<file path="src/rtl/pipe_pkg.sv">
// Shared pipeline payload bundles for the EXE/MEM and MEM/WB stage registers.
package pipe_pkg;

   typedef struct packed {
      logic [31:0] MemWriteData;
      logic [5:0]  MemControl;
      logic        MemRead;
      logic        MemWrite;
      logic [31:0] ALUResult;
      logic [4:0]  WriteRegister;
      logic        WriteEnable;
   } exmem_t;

   localparam int EXMEM_W = $bits(exmem_t);

   typedef struct packed {
      logic [31:0] ReadData;
      logic [31:0] ALUResult;
      logic [4:0]  WriteRegister;
      logic        MemToReg;
      logic        WriteEnable;
   } memwb_t;

   localparam int MEMWB_W = $bits(memwb_t);

endpackage

</file>
<file path="src/rtl/pipe_sat_counter.sv">
// Saturating event counter; holds at all-ones instead of wrapping.
module pipe_sat_counter #(
   parameter int CNT_W = 16
) (
   input  logic             CLOCK,
   input  logic             RESET,
   input  logic             INC,
   output logic [CNT_W-1:0] COUNT
);

   logic [CNT_W-1:0] countReg;

   always_ff @(posedge CLOCK) begin
      if (RESET)
         countReg <= '0;
      else if (INC && (countReg != {CNT_W{1'b1}}))
         countReg <= countReg + 1'b1;
   end

   assign COUNT = countReg;

endmodule

</file>
<file path="src/rtl/exmem_pipe_stage.sv">
// Generic valid/ready pipeline stage with a 2-entry skid buffer and bubble-zeroed payload.
// Define EXMEM_PIPE_PERF_EN to add the STALL_CYCLES / FLUSH_COUNT performance counters.
module exmem_pipe_stage
   import pipe_pkg::*;
#(
   parameter int DATA_W = EXMEM_W,
   parameter int CNT_W  = 16
) (
   input  logic              CLOCK,
   input  logic              RESET,
   input  logic              FLUSH,
   input  logic              IN_VALID,
   output logic              IN_READY,
   input  logic [DATA_W-1:0] IN_DATA,
   output logic              OUT_VALID,
   input  logic              OUT_READY,
   output logic [DATA_W-1:0] OUT_DATA
`ifdef EXMEM_PIPE_PERF_EN
   ,
   output logic [CNT_W-1:0]  STALL_CYCLES,
   output logic [CNT_W-1:0]  FLUSH_COUNT
`endif
);

   logic              mValidReg;
   logic [DATA_W-1:0] mDataReg;
   logic              sValidReg;
   logic [DATA_W-1:0] sDataReg;

   logic acc;
   logic mainFree;

   assign IN_READY  = !sValidReg;
   assign OUT_VALID = mValidReg;
   assign OUT_DATA  = mDataReg;

   assign acc      = IN_VALID && !sValidReg;
   assign mainFree = !mValidReg || OUT_READY;

   // Invalid entries are always stored as zero, so OUT_DATA is a bubble without extra gating.
   always_ff @(posedge CLOCK) begin
      if (RESET || FLUSH) begin
         mValidReg <= 1'b0;
         mDataReg  <= '0;
         sValidReg <= 1'b0;
         sDataReg  <= '0;
      end else if (mainFree) begin
         if (sValidReg) begin
            mValidReg <= 1'b1;
            mDataReg  <= sDataReg;
            if (acc) begin
               sDataReg <= IN_DATA;
            end else begin
               sValidReg <= 1'b0;
               sDataReg  <= '0;
            end
         end else if (acc) begin
            mValidReg <= 1'b1;
            mDataReg  <= IN_DATA;
         end else begin
            mValidReg <= 1'b0;
            mDataReg  <= '0;
         end
      end else if (acc) begin
         sValidReg <= 1'b1;
         sDataReg  <= IN_DATA;
      end
   end

   if (CNT_W < 1 || DATA_W < 1) begin : gBadParam
      $error("exmem_pipe_stage: CNT_W and DATA_W must be positive");
   end

`ifdef EXMEM_PIPE_PERF_EN
   // A flushed cycle is booked as a flush only, never as a stall.
   logic stallInc;
   assign stallInc = mValidReg && !OUT_READY && !FLUSH;

   pipe_sat_counter #(.CNT_W(CNT_W)) uStallCounter (
      .CLOCK (CLOCK),
      .RESET (RESET),
      .INC   (stallInc),
      .COUNT (STALL_CYCLES)
   );

   pipe_sat_counter #(.CNT_W(CNT_W)) uFlushCounter (
      .CLOCK (CLOCK),
      .RESET (RESET),
      .INC   (FLUSH),
      .COUNT (FLUSH_COUNT)
   );
`endif

endmodule

</file>
<file path="config.mk">
export PLATFORM = asap7
export DESIGN_NAME = exmem_pipe_stage
export DESIGN_NICKNAME = d
export VERILOG_FILES = /design/src/rtl/pipe_pkg.sv /design/src/rtl/pipe_sat_counter.sv /design/src/rtl/exmem_pipe_stage.sv
export SDC_FILE = /design/constraint.sdc
export NUM_CORES = 1
export LEC_CHECK = 0
export BUFFER_PORTS_ARGS = -buffer_cell BUFx2_ASAP7_75t_R
export CELL_PAD_IN_SITES_DETAIL_PLACEMENT = 0
export CELL_PAD_IN_SITES_GLOBAL_PLACEMENT = 2
export CORE_ASPECT_RATIO = 1.2
export CORE_MARGIN = 1
export CORE_UTILIZATION = 35
export CORNER = TC
export DETAILED_ROUTE_END_ITERATION = 12
export MAX_ROUTING_LAYER = M5
export PLACE_DENSITY_LB_ADDON = 0.1
export SKIP_LAST_GASP = 1
export SLEW_MARGIN = 15
export SYNTH_ARGS = -nofsm -noshare
export SYNTH_HDL_FRONTEND = slang
export SYNTH_SLANG_ARGS = --single-unit
</file>
<file path="constraint.sdc">
# times in ps, capacitances in fF
create_clock -name CLOCK -period 290 [get_ports CLOCK]
set_input_delay 58 -clock CLOCK [delete_from_list [all_inputs] [get_ports CLOCK]]
set_output_delay 58 -clock CLOCK [all_outputs]
set_load 1 [all_outputs]
</file>
==> summary.md <==
| Metric | Value |
|---|---|
| Status | complete, no violations |
| Setup ws final | 41.0 ps |
| Largest net degree at the start of global routing | 159 |
| Avg Cell Area, Syn | 0.142 µm² |
| Power Total | 1.43 mW |
| Wire per inst | 2.21 µm |
| Yosys top cell by area | DFFHQNx1 |
| Post-synthesis adder-cell area fraction | 0% |
| CP Launch Point | sValidReg |
| Final period util | 85.8% |
| Post-CTS setup buffers | 0 |
| Antenna diodes | 0 |
| Most area-consuming cells after synthesis | DFFHQNx1, AO221x1, AO32x1, OA211x2, INVx1 |
| P per Cell Area | 12700 mW/mm² |
| Crit start category | flip-flop |
| Crit path capture | OUT_DATA[27] |
| Die Y | 19.4 µm |
| Yosys warns | 1 |
| WP data arrival | 326 ps |
| FF-to-FF path depth | 4 |
| MaxCap Viol Count | 0 |
| Worst-Skew Late Latency | 85 ps |
| FMAX | 4.02 GHz |
| DRT Wirelength | 2140 µm |
| RSZ-0062 raised after global routing | false |
| Static leakage | 98.8 nW |
| Die Wd | 16.5 µm |
| Critical path endpoint category | flip-flop |
| Crit-path max FO | 78 |
| Io pins | 163 |
| Worst slew margin | 42.8% |
| Simple-gate share of the synthesized area | 0.921% |
| Worst-margin pin slew | 183 ps |
| Share of layout cells above drive strength 1 | 43.6% |
| Post-layout min period | 249 ps |
| Sequential share of the synthesized area | 51.9% |
| FF-to-FF Start | sValidReg |
| Routed vias | 7107 |
| Cells after Synth | 626 |
| Post-route DRC | 0 |
| DR WL M4 | 191 µm |
| M2 Wirelength | 872 µm |
| Setup_tns | 0 ps |
| Cts bufs inserted | 17 |
| Synth-to-layout area growth | 27.1% |
| Post-CTS Resized | 0 |
| Final hold slack | 12.4 ps |
| GRT Util Overall | 10.3% |
| Setup WS pre-CTS | 38.8 ps |
| Die area | 321 µm² |
| Reg2reg end | OUT_DATA[27] |
| First-pass GRT wire length | 3310 µm |
| Util after Layout | 45.1% |
| Starting Density | 35.5% |
| Clock Root Buffer | BUFx4 |
| M3 wire length | 992 µm |
| Drt pass-1 iters | 4 |
| Reg clk slew, reported paths | 20 ps |
| Main combinational cell family by area after synthesis | compound AO/OA/AOI/OAI gates |
| Worst EP required | 367 ps |
| Core Region | 250 µm² |
| Worst hold-check path type | primary input to flip-flop |
| Hpwl dp | 1250 µm |
| Vias per cell | 7.33 |
| Initial detailed-routing violation count | 312 |
| FP Rows | 64 |
| Number of H-tree levels | 4 |
| Max Root-Sink Buffers | 2 |
| Synth top area share | 51.9% |
| Grt total ovfl | 0 |
| Maximum vdd drop | 3.61 mV |
| Synth unique cells | 16 |
| Final Max Slew Viols | 0 |
| Clk sinks | 158 |
| R2r setup slk | 41 ps |
| Flops & latches, synth | 158 |
| Final #Nets | 911 |
| Cell Area, Synth | 88.7 µm² |
| Synthesized Nets | 709 |
| Vias in the first global route | 6582 |
| Worst Skew | 5.67 ps |
| Complex-gate fraction of the synthesized area | 33.7% |
| Final Hold Viols | 0 |
| Post-DRT Antenna Nets | 0 |
| Final setup viols | 0 |
| XOR/XNOR share of the synthesized area | 0% |
| RePlAce Congestion | 0.563 |
| IO buf count | 162 |
| CTS tree | built |
| WS Path Type | flip-flop to flip-flop |
cell usage after synthesis, drive strengths merged:
cell type  number
AO32           78
OA211          78
AND3            1
AND2            2
NOR2            2
AOI211          1
AO221          78
OA21            1
DFFHQN        158
BUF            66
INV           158
OR2             3
critical path, stage by stage (launching register included):
cell,delay (ps)
DFFHQNx1,61
AND2x2,32
BUFx6f,41
AO221x1,49
OA211x2,37
what timing repair did:
item / CTS / global route
setup endpoints to repair: 0 / 0
hold buffers: 78 / 0
hold endpoints to repair: 78 / 0
layout make-up:
type                       count  area (µm²)
tap                          128        3.73
clock inverter                11        2.08
fill                        1283         137
inverter                     158        6.93
timing repair buffer         249        18.8
sequential                   158        46.1
clock buffer                  21        4.42
multi-input combinational    244        30.7
through the flow:
stage	cells	area [µm²]
after floorplan	626	88.7
after global placement	859	101
after detailed placement	859	101
after CTS	969	113
after global routing	969	113
final	969	113
sequential cells by signal (all words and copies together) (netlist names):
register and cells:
sDataReg 78, OUT_DATA 78, OUT_VALID 1, sValidReg 1
worst min-delay path by stage:
stage | startpoint | slack [ps] | cells after the start | endpoint
2_1_floorplan | sDataReg[77] | 62 | 2 | sDataReg[77]
3_3_place_gp | sDataReg[76] | 63 | 2 | sDataReg[76]
3_5_place_dp | sDataReg[64] | 63 | 2 | sDataReg[64]
4_1_cts | IN_DATA[75] | 11 | 3 | sDataReg[75]
5_1_grt | IN_DATA[75] | 8 | 3 | sDataReg[75]
6_report | IN_DATA[53] | 12 | 3 | sDataReg[53]
layout by cell type, fill, tap and decap left out, types with 3 or more instances in the layout:
| master | instances |
|---|---|
| INVx5 | 3 |
| BUFx6f | 7 |
| INVx6 | 3 |
| AO221x1 | 78 |
| DFFHQNx1 | 158 |
| CKINVDCx5p33 | 3 |
| OR2x2 | 3 |
| OA211x2 | 78 |
| AO32x1 | 78 |
| BUFx2 | 240 |
| INVx1 | 157 |
| BUFx10 | 20 |
power breakdown:
part           leakage (nW)  switching, mW  internal (mW)
combinational          55.7         0.0614         0.0691
sequential             34.8        0.00358          0.661
clock                  8.35          0.287          0.346
total                  98.8          0.352           1.08
per-layer routing:
| metal | vias up | part of all wire, % | global-route usage, % |
|---|---|---|---|
| M5 | 0 | 4.1 | 2.73 |
| M4 | 104 | 8.9 | 2.43 |
| M1 | 2697 | - | - |
| M2 | 3777 | 41 | 18.2 |
| M7 | - | 0 | - |
| M3 | 529 | 46 | 15.4 |
| M6 | 0 | 0 | - |
cells by family (layout without fill, tap and decap cells):
kind of cell	Yosys count	in the layout
buffers and inverters	224	439
flip-flops	158	158
AND/OR/NAND/NOR	8	8
AO/OA/AOI/OAI	236	236
Power figures use the tool's default switching activity.
